**config.mk**
```make
export PLATFORM = ihp-sg13g2
export DESIGN_NAME = uart_cmd_rx
export DESIGN_NICKNAME = d
export VERILOG_FILES = /design/src/rtl/uart_cmd_rx.sv
export SDC_FILE = /design/constraint.sdc
export NUM_CORES = 1
export LEC_CHECK = 0
export ABC_CLOCK_PERIOD_IN_PS = 4510
export BUFFER_PORTS_ARGS = -buffer_cell sg13g2_buf_2
export CAP_MARGIN = 40
export CELL_PAD_IN_SITES_DETAIL_PLACEMENT = 1
export CELL_PAD_IN_SITES_GLOBAL_PLACEMENT = 1
export CORE_ASPECT_RATIO = 1.75
export CORE_MARGIN = 22
export CORE_UTILIZATION = 53
export CTS_BUF_LIST = sg13g2_buf_4 sg13g2_buf_8
export DETAILED_ROUTE_END_ITERATION = 12
export PLACE_DENSITY = 0.89
export SLEW_MARGIN = 10
export SYNTH_ARGS = -nofsm -noshare
export SYNTH_HDL_FRONTEND = slang
export SYNTH_SLANG_ARGS = --single-unit
```
**constraint.sdc**
```tcl
create_clock -name clk_i -period 4.51 [get_ports clk_i]
set_clock_uncertainty 0.05 [all_clocks]
set_input_delay 0.451 -clock clk_i [delete_from_list [all_inputs] [get_ports clk_i]]
set_output_delay 0.451 -clock clk_i [all_outputs]
set_load 0.01 [all_outputs]
```
**src/rtl/uart_cmd_rx.sv**
```systemverilog
// uart_cmd_rx: 8N1 UART receiver for a command channel.
// A 2-flop synchronizer feeds a five-state receive FSM (IDLE, START, DATA,
// STOP, BREAK). Good bytes are delivered through a DataOut/DataReady
// handshake. DataValid, FramingError and Overrun are single-cycle event pulses.
`timescale 1ns/1ps
module uart_cmd_rx #(
  parameter int CLKS_PER_BIT = 868
) (
  input  logic       clk_i,
  input  logic       rst_i,
  input  logic       sdi_i,
  input  logic       read_strobe_i,
  output logic [7:0] data_out_o,
  output logic       data_ready_o,
  output logic       data_valid_o,
  output logic       framing_error_o,
  output logic       overrun_o,
  output logic       busy_o
);

  typedef enum logic [2:0] {IDLE, START, DATA, STOP, BREAK} state_t;

  // Start-bit midpoint and full-bit terminal counts. The counter is cleared
  // at every terminal count, so it never wraps within a state.
  localparam logic [15:0] HALF_M1 = 16'(CLKS_PER_BIT / 2 - 1);
  localparam logic [15:0] FULL_M1 = 16'(CLKS_PER_BIT - 1);

  logic       sdi_meta_q, sdi_s_q;
  state_t     state_q, state_d;
  logic [15:0] cnt_q, cnt_d;
  logic [2:0] bit_q, bit_d;
  logic [7:0] shift_q, shift_d;
  logic [7:0] data_q, data_d;
  logic       ready_q, ready_d;
  logic       valid_q, valid_d;
  logic       ferr_q, ferr_d;
  logic       ovr_q, ovr_d;
  logic       accept;

  // Bring the asynchronous serial line into the clock domain. Both flops
  // reset to the idle-high level, so a reset does not look like a start edge.
  always_ff @(posedge clk_i or posedge rst_i) begin
    if (rst_i) begin
      sdi_meta_q <= 1'b1;
      sdi_s_q    <= 1'b1;
    end else begin
      sdi_meta_q <= sdi_i;
      sdi_s_q    <= sdi_meta_q;
    end
  end

  // State, datapath and output registers.
  always_ff @(posedge clk_i or posedge rst_i) begin
    if (rst_i) begin
      state_q <= IDLE;
      cnt_q   <= 16'd0;
      bit_q   <= 3'd0;
      shift_q <= 8'h00;
      data_q  <= 8'h00;
      ready_q <= 1'b0;
      valid_q <= 1'b0;
      ferr_q  <= 1'b0;
      ovr_q   <= 1'b0;
    end else begin
      state_q <= state_d;
      cnt_q   <= cnt_d;
      bit_q   <= bit_d;
      shift_q <= shift_d;
      data_q  <= data_d;
      ready_q <= ready_d;
      valid_q <= valid_d;
      ferr_q  <= ferr_d;
      ovr_q   <= ovr_d;
    end
  end

  // Next-state logic: frame sequencing, then the delivery handshake.
  always_comb begin
    state_d = state_q;
    cnt_d   = cnt_q;
    bit_d   = bit_q;
    shift_d = shift_q;
    data_d  = data_q;
    ready_d = ready_q;
    valid_d = 1'b0;
    ferr_d  = 1'b0;
    ovr_d   = 1'b0;
    accept  = 1'b0;

    case (state_q)
      IDLE: begin
        if (!sdi_s_q) begin
          state_d = START;
          cnt_d   = 16'd0;
        end
      end
      START: begin
        if (cnt_q == HALF_M1) begin
          cnt_d = 16'd0;
          if (!sdi_s_q) begin
            state_d = DATA;
            bit_d   = 3'd0;
          end else begin
            // The line went back high before mid start bit, so treat it as a glitch.
            state_d = IDLE;
          end
        end else begin
          cnt_d = cnt_q + 16'd1;
        end
      end
      DATA: begin
        if (cnt_q == FULL_M1) begin
          cnt_d   = 16'd0;
          shift_d = {sdi_s_q, shift_q[7:1]};
          bit_d   = bit_q + 3'd1;
          if (bit_q == 3'd7) state_d = STOP;
        end else begin
          cnt_d = cnt_q + 16'd1;
        end
      end
      STOP: begin
        if (cnt_q == FULL_M1) begin
          cnt_d = 16'd0;
          if (sdi_s_q) begin
            accept  = 1'b1;
            state_d = IDLE;
          end else begin
            ferr_d  = 1'b1;
            state_d = BREAK;
          end
        end else begin
          cnt_d = cnt_q + 16'd1;
        end
      end
      BREAK: begin
        // Wait out a held-low line. New start edges are not detected here.
        cnt_d = 16'd0;
        if (sdi_s_q) state_d = IDLE;
      end
      default: state_d = IDLE;
    endcase

    // If a read happens in the same cycle as an accept, the slot is free for
    // the new byte. Without that read, an unread byte is kept and the new one is lost.
    if (accept) begin
      if (!ready_q || read_strobe_i) begin
        data_d  = shift_q;
        ready_d = 1'b1;
        valid_d = 1'b1;
      end else begin
        ovr_d = 1'b1;
      end
    end else if (read_strobe_i) begin
      ready_d = 1'b0;
    end
  end

  assign data_out_o      = data_q;
  assign data_ready_o    = ready_q;
  assign data_valid_o    = valid_q;
  assign framing_error_o = ferr_q;
  assign overrun_o       = ovr_q;
  assign busy_o          = (state_q != IDLE);

endmodule
```
== Yosys cells after proc, flatten, opt, wreduce, memory -nomap -nowiden ==
Cells that the tools add are included.
Storage, ports and cells
  register bits after elaboration: 44
  bits in latches: 0
  memory bits (writable): 0
  memory bits (read-only): 0
  output and inout bits: 13
  memories: 0
Cells by class
  add/sub/neg operators: 2
  $mul: 0
  div/mod/pow operators: 0
  $lt $le $gt $ge: 0
  equality and inequality tests: 15
  shift-type cells: 0
  muxes and demuxes: 30
  bitwise logic cells: 0
  reductions and logical operators: 14
Operators by type and width (count)
  $pmux 16 s4: 1
  $mux 16: 3
  $mux 3: 10
  $add 16x1->16 const B: 1
  $eq 16x10->1 const B: 1
  $eq 16x9->1 const B: 1
  $pmux 3 s5: 1
  $ne 2x2->1 const B: 7
  $mux 1: 13
  $reduce_and 2->1: 4
  $eq 3x2->1 const B: 2
  $eq 3x3->1 const B: 2
  $pmux 3 s2: 1
  $reduce_and 6->1: 1
  $reduce_and 4->1: 1
  $reduce_bool 2->1: 2
  $reduce_bool 4->1: 1
  $add 3x1->3 const B: 1
  $eq 3x1->1 const B: 1
  $logic_not 3->1: 1
  $reduce_bool 3->1: 1
  $mux 2: 1
  $ne 2x1->1 const B: 1
  $reduce_or 2->1: 1
  other kinds (2): 2

== Depth between registers and ports, before layout ==
Gate-level depths: netlist of run 1.
  depth after elaboration: 5
  depth in mapped cells: 7
  mapped depth without buffers: 5

== Worst setup path before layout of run 1 ==
Ideal clock, no wire load.
  path type: register to register
  from: register cnt_q[5]
  to: register data_q[0] (netlist: data_out_o[0])
  arrival time: 1311 ps
  required time: 4338 ps
  slack: 3027 ps
  cell stages (with the launch flop): 6
  path buffers: 0
  period minus slack after synthesis: 1483 ps
  path through: dfrbpq_1 -> nand4_1 -> nor4_2 -> nand4_1 -> nor4_2 -> mux2_1
Between the ends
  word-level cells in the longest chain between the ends: 4
Ends and longest elaborated chain
  start, declared: line 30  | logic [15:0] cnt_q, cnt_d;
  start signal, assigned: line 66  | cnt_q <= cnt_d;
  $eq 16x10->1: line 122  | if (cnt_q == FULL_M1) begin
  $mux 1: line 122
  $mux 1: line 90  | case (state_q)
  $reduce_and 2->1 (no source line)
  end signal, assigned: line 69  | data_q <= data_d;
  end, declared: line 33  | logic [7:0] data_q, data_d;
No other way between the ends.
A chain may end at the register's enable or synchronous reset.

== Worst setup path in the final report of run 1 ==
  from: register cnt_q[5]
  to: register data_q[2] (netlist: data_out_o[2])
Same word-level chain as after synthesis.

==> flow_summary.toml, run 1 <==
[placement]
gp_congestion = 0.489
dp_hpwl_um = 5380
place_ws_ps = 2710
placed_area_mm2 = 0.00405
port_buffers = 16

[cts]
ctsResizeCount = 0
clockRootBuffer = "buf_4"
insertion_delay_ps = 230
ctsHoldBuffers = 0
cts_buffers = 9
clk_path_buf_depth = 2
clk_pin_slew_worst_paths_ps = 50
cts_tree = "done"
h-tree-depth = 3
cts_setup_buffers = 0
cts.sinks = 44

[logic_synthesis]
synth_comb_area_leader = "simple AND/OR/NAND/NOR gates"
netlist_area_mm2 = 0.00386
ys.flop_type = "dfrbpq_1"
ys_types = 27
syn_avg_cell_area_um2 = 18.6
yosys.area_share.simple_pct = 23.7
yosysTopAreaCellShare_pct = 55.8
synth_mux_area_share_pct = 8.45
ys_seq_area_share_pct = 55.8
syn_inst = 208
synth_top_area_cell = "dfrbpq_1"
yosys.cell_count.top_type = "dfrbpq_1"
syn_nets = 212
synth_seq_cells = 44
synth_compound_area_share_pct = 8.12
synth_xor_area_share_pct = 1.50
yosysWarnings = 1
synthTopCellsByArea = "dfrbpq_1 56%, mux2_1 8.5%, o21ai_1 4.0%"
ys_top_cells_by_count = "44 x dfrbpq_1, 19 x nor2_1, 18 x mux2_1"

[floorplanning]
tap_cells = 0
fp.coreArea_mm2 = 0.00705
boundaryPins = 17
die_h_um = 157
start_util_pct = 54.8
die_area_mm2 = 0.0170
die_w_um = 109
num_rows = 29

[timing]
fin_ws_ps = 2710
max_freq_mhz = 556
finalSetupViolCount = 0
worstMarginPinSlew_ps = 532
hold_viol = 0
final_max_slew_viol_count = 0
drv_fanout = 0
finalCritPeriodShare_pct = 39.9
finalCriticalPeriod_ps = 1800
tns_ps = 0
rsz0062_at_grt = "no"
slew_headroom_pct = 78.8

[drt]
dr_wl_metal3_um = 2270
drt_wl_total_um = 6710
wire_per_inst_um = 27.6
drt-metal2-wl_um = 4210
drc = 0
via_count = 1644
wl_metal4_um = 223
vias_per_cell = 6.77
initialDrtViolationCount = 123
postRouteAntennaNets = 0
dr.pass1.iters = 4

[final_layout]
n_fill_cell = 448
regArea_mm2 = 0.00216
drive_gt1_share_pct = 12.3
nets = 245
stdcell_area_mm2 = 0.00421
area_growth_pct = 8.83
n_antenna_cell = 0
multi_input_area_mm2 = 0.00161

[setup_path]
path_max_fanout = 8
cp.required_ps = 4570
regToRegSetupSlack_ps = 2710
arrival_ps = 1850
startpoint = "cnt_q[5]"
worstSetupStartpointType = "flop"
cp_slowest_cell = "nor4_2"
path_cells = "nand4_1 > nor4_2 > nand4_1 > nor4_2 > mux2_1"
reg2regPathDepth = 5
crit_type = "reg2reg"
crit_path_max_incr_delay_ps = 490
endpoint_kind = "flop"
r2r_end = "data_out_o[2]"
rr_startpoint = "cnt_q[5]"
crit_end = "data_out_o[2]"

[hold_path]
hold_class = "reg2reg"
hold_depth = 0

[power]
leakagePower_nw = 172
ir_drop_mv = 1.48
p_per_area_mw_per_mm2 = 213

[global_route]
antenna_found_initial = 0
grt_first_pass_wirelength_um = 10800
grt_pass1_vias = 1622
grt_max_degree = 9
gr-total-overflow = 0
grt_util_all_layers_pct = 5.91

[run_status]
status = "finished clean"

[run]
cap_violations = 0
critical path, delay by kind of cell, from the launching register on:
family           cells  cell delay (ps)
AND/OR/NAND/NOR      4             1100
multiplexers         1              270
flip-flops           1              250
routing by layer:
metal   part of all wire (%)  up-vias  global-route usage, %
Metal5                     0        -                      0
Metal4                   3.3        0                      0
Metal3                    34       36                   6.88
Metal2                    63      768                   18.6
Metal1                     -      840                      -
worst min path at each step:
| stage | from | end |
|---|---|---|
| floorplan | sdi_meta_q | sdi_s_q |
| detailed placement | sdi_meta_q | sdi_s_q |
| CTS | sdi_meta_q | sdi_s_q |
| global route | sdi_meta_q | sdi_s_q |
| finish | sdi_meta_q | sdi_s_q |
| global placement | sdi_meta_q | sdi_s_q |
flip-flops by register name (all words and copies together) (netlist names):
signal and cells:
state_q 3, data_ready_o 1, overrun_o 1, data_valid_o 1, sdi_s_q 1, bit_q 3
framing_error_o 1, shift_q 8, data_out_o 8, sdi_meta_q 1, cnt_q 16
layout make-up:
cell class | count | share of cell area (%)
clock buffer | 9 | 3.11
clock inverter | 4 | 0.518
inverter | 7 | 0.906
multi-input combinational | 149 | 38.4
sequential | 44 | 51.3
timing repair buffer | 30 | 5.87
per-stage QoR:
step                utilization (%)  power (mW)  hold slack, ps  std cells
finish                         59.7       0.897             151        243
global route                   59.7       0.938             166        243
CTS                            59.7       0.901             152        243
detailed placement             57.5       0.742             140        230
global placement               57.5       0.735             138        230
floorplan                         -       0.700             134        208
report_power, final:
part / internal, mW / switching (mW) / total (mW)
combinational: 0.0498 / 0.0854 / 0.135
clock: 0.0759 / 0.0849 / 0.161
sequential: 0.571 / 0.0301 / 0.601
total: 0.696 / 0.200 / 0.897
kinds of logic (layout without fill, tap and decap cells):
family                 after synthesis  after routing
multiplexers                        18             18
AO/OA/AOI/OAI                       33             33
flip-flops                          44             44
AND/OR/NAND/NOR                     94             94
XOR/XNOR                             4              4
buffers and inverters               15             50
cells in the final DEF, fill, tap and decap left out:
master / instances
dfrbpq_1: 44
nor2_1: 19
mux2_1: 18
o21ai_1: 17
buf_2: 16
nand2_1: 15
buf_1: 14
inv_1: 11
a21oi_1: 10
buf_4: 9
nor2b_1: 8
and2_1: 8
nor3_1: 8
nand4_1: 5
nand2b_1: 5
nor4_2: 4
nor4_1: 4
nand3_1: 4
a22oi_1: 4
and4_1: 4
or4_1: 3
xor2_1: 3
or2_1: 2
a21o_1: 2
nand3b_1: 2
and3_1: 1
xnor2_1: 1
and3_2: 1
or3_1: 1
No activity file was read; power rests on OpenSTA's default activity.
==> inputs of run 2 (changes only) <==
- ABC_AREA: unset -> 1
- ABC_CLOCK_PERIOD_IN_PS: 4510 -> 1800
- CORE_UTILIZATION: 53 -> 48
- PLACE_DENSITY: 0.89 -> 0.83
- clock period: 4.51 -> 1.8 ns (I/O delays scaled with it)
==> flow_summary.toml, run 2 <==
[floorplanning]
die_area_mm2 = 0.0179
num_rows = 30
tap_cells = 0
boundaryPins = 17
start_util_pct = 50.0
die_h_um = 161
fp.coreArea_mm2 = 0.00757
die_w_um = 111

[power]
power_mw = 2.18
ir_drop_mv = 5.31
p_per_area_mw_per_mm2 = 527
leakagePower_nw = 201

[global_route]
grt_first_pass_wirelength_um = 10600
grt_util_all_layers_pct = 5.53
gr-total-overflow = 0
grt_pass1_vias = 1676
antenna_found_initial = 0
grt_max_degree = 9

[placement]
gp_congestion = 0.489
port_buffers = 16
dp_hpwl_um = 5250

[cts]
clk_path_buf_depth = 2
h-tree-depth = 3
clockRootBuffer = "buf_4"
insertion_delay_ps = 230
cts.sinks = 44
clk_pin_slew_worst_paths_ps = 50
cts_setup_buffers = 0
cts_buffers = 9
cts_tree = "done"

[logic_synthesis]
ys.flop_type = "dfrbpq_1"
ys_types = 24
syn_avg_cell_area_um2 = 15.9
synth_comb_area_leader = "simple AND/OR/NAND/NOR gates"
yosys.area_share.simple_pct = 26.8
ys_top_cells_by_count = "46 x nand2_1, 44 x dfrbpq_1, 27 x o21ai_1"
syn_nets = 242
netlist_area_mm2 = 0.00378
synth_top_area_cell = "dfrbpq_1"
yosysWarnings = 1
ys_seq_area_share_pct = 57.0
syn_inst = 238
synth_mux_area_share_pct = 0
yosys.cell_count.top_type = "nand2_1"
synth_xor_area_share_pct = 0.384
synthTopCellsByArea = "dfrbpq_1 57%, nand2_1 8.8%, o21ai_1 6.5%"
synth_seq_cells = 44
yosysTopAreaCellShare_pct = 57.0
synth_compound_area_share_pct = 8.92

[setup_path]
arrival_ps = 1410
cp_slowest_cell = "nand3_1"
path_max_fanout = 8
cp.required_ps = 1840
crit_type = "reg2reg"
path_cells = "inv_2 > nand2_1 > nor2_1 > nand3_1 > nand2_1 > nand2_1 > o21ai_1"
crit_path_frequent_cell = "nand2_1"
worstSetupStartpointType = "flop"
endpoint_kind = "flop"
crit_path_max_incr_delay_ps = 300

[run_status]
status = "finished clean"

[timing]
tns_ps = 0
hold_viol = 0
finalCritPeriodShare_pct = 76.2
finalCriticalPeriod_ps = 1370
finalSetupViolCount = 0
worstMarginPinSlew_ps = 284
max_freq_mhz = 729
drv_fanout = 0
final_max_slew_viol_count = 0
slew_headroom_pct = 88.7
rsz0062_at_grt = "no"

[final_layout]
n_fill_cell = 534
area_growth_pct = 9.60
final_cell_mix = "46 x nand2_1, 44 x dfrbpq_1, 30 x inv_1, 27 x o21ai_1, 23 x nor2_1"
final_common_cell = "nand2_1"
nets = 280
largest_reg_flops = 16
n_antenna_cell = 0
drive_gt1_share_pct = 17.6
top_register = "cnt_q"

[hold_path]
hold_class = "in2reg"

[drt]
postRouteAntennaNets = 0
drc = 0
drt_wl_total_um = 6560
dr.pass1.iters = 4
vias_per_cell = 5.99
wire_per_inst_um = 23.6
initialDrtViolationCount = 77
via_count = 1665

[run]
cap_violations = 0
run 2: cell type report:
type / count / area [µm²] / share of cell area [%]
sequential: 44 / 2160 / 52.0
multi-input combinational: 156 / 1360 / 32.9
clock inverter: 4 / 21.8 / 0.525
inverter: 35 / 214 / 5.17
timing repair buffer: 30 / 258 / 6.22
clock buffer: 9 / 131 / 3.15
run 2: final timing paths:
path	slack [ps]	start	cells past startpoint	to
worst min register to register	150	sdi_meta_q	0	sdi_s_q
worst max-delay path	430	state_q[2]	7	bit_q[1]
worst min-delay path	120	read_strobe_i	4	overrun_o
min in group asynchronous	270	rst_i	2	shift_q[0]
max in group asynchronous	960	rst_i	4	bit_q[0]
worst max register to register	430	state_q[2]	7	bit_q[1]
run 2: repair_timing:
item,CTS,global route
hold buffers,0,1
gates resized for setup,0,0
endpoints found under the hold margin,0,1
run 2: worst max-delay path, delay by kind of cell (launching register included):
| family | cells | cell delay [ps] |
|---|---|---|
| DFF | 1 | 220 |
| and+or+nand+nor | 5 | 850 |
| AOI/OAI and AO/OA | 1 | 50 |
| buffers and inverters | 1 | 60 |
run 2: power breakdown:
part	total, mW	switching [mW]	internal (mW)
Sequential	1.43	0.0414	1.39
Clock	0.404	0.213	0.190
Combinational	0.345	0.238	0.107
Total	2.18	0.492	1.69
run 2: metrics by stage:
| step | cells | util [%] | worst slack [ps] | hold WS [ps] | cell area [µm²] |
|---|---|---|---|---|---|
| 2_1_floorplan | 238 | - | 594 | 134 | 3780 |
| 3_3_place_gp | 264 | 52.5 | 449 | 134 | 3980 |
| 3_5_place_dp | 264 | 52.5 | 441 | 138 | 3980 |
| 4_1_cts | 277 | 54.6 | 411 | 1.42 | 4130 |
| 5_1_grt | 278 | 54.8 | 224 | 117 | 4140 |
| 6_report | 278 | 54.8 | 429 | 123 | 4140 |
run 2: kinds of logic after synthesis:
kind of cell | after synthesis
AND/OR/NAND/NOR | 118
flip-flops | 44
buffers and inverters | 38
AO/OA/AOI/OAI | 37
XOR/XNOR | 1
run 2: per-layer routing:
metal,routed length [µm],global-route usage [%],up-vias
Metal3,2330,6.71,23
Metal5,0,0,-
Metal4,140,0,0
Metal2,4090,16.7,760
Metal1,-,-,882
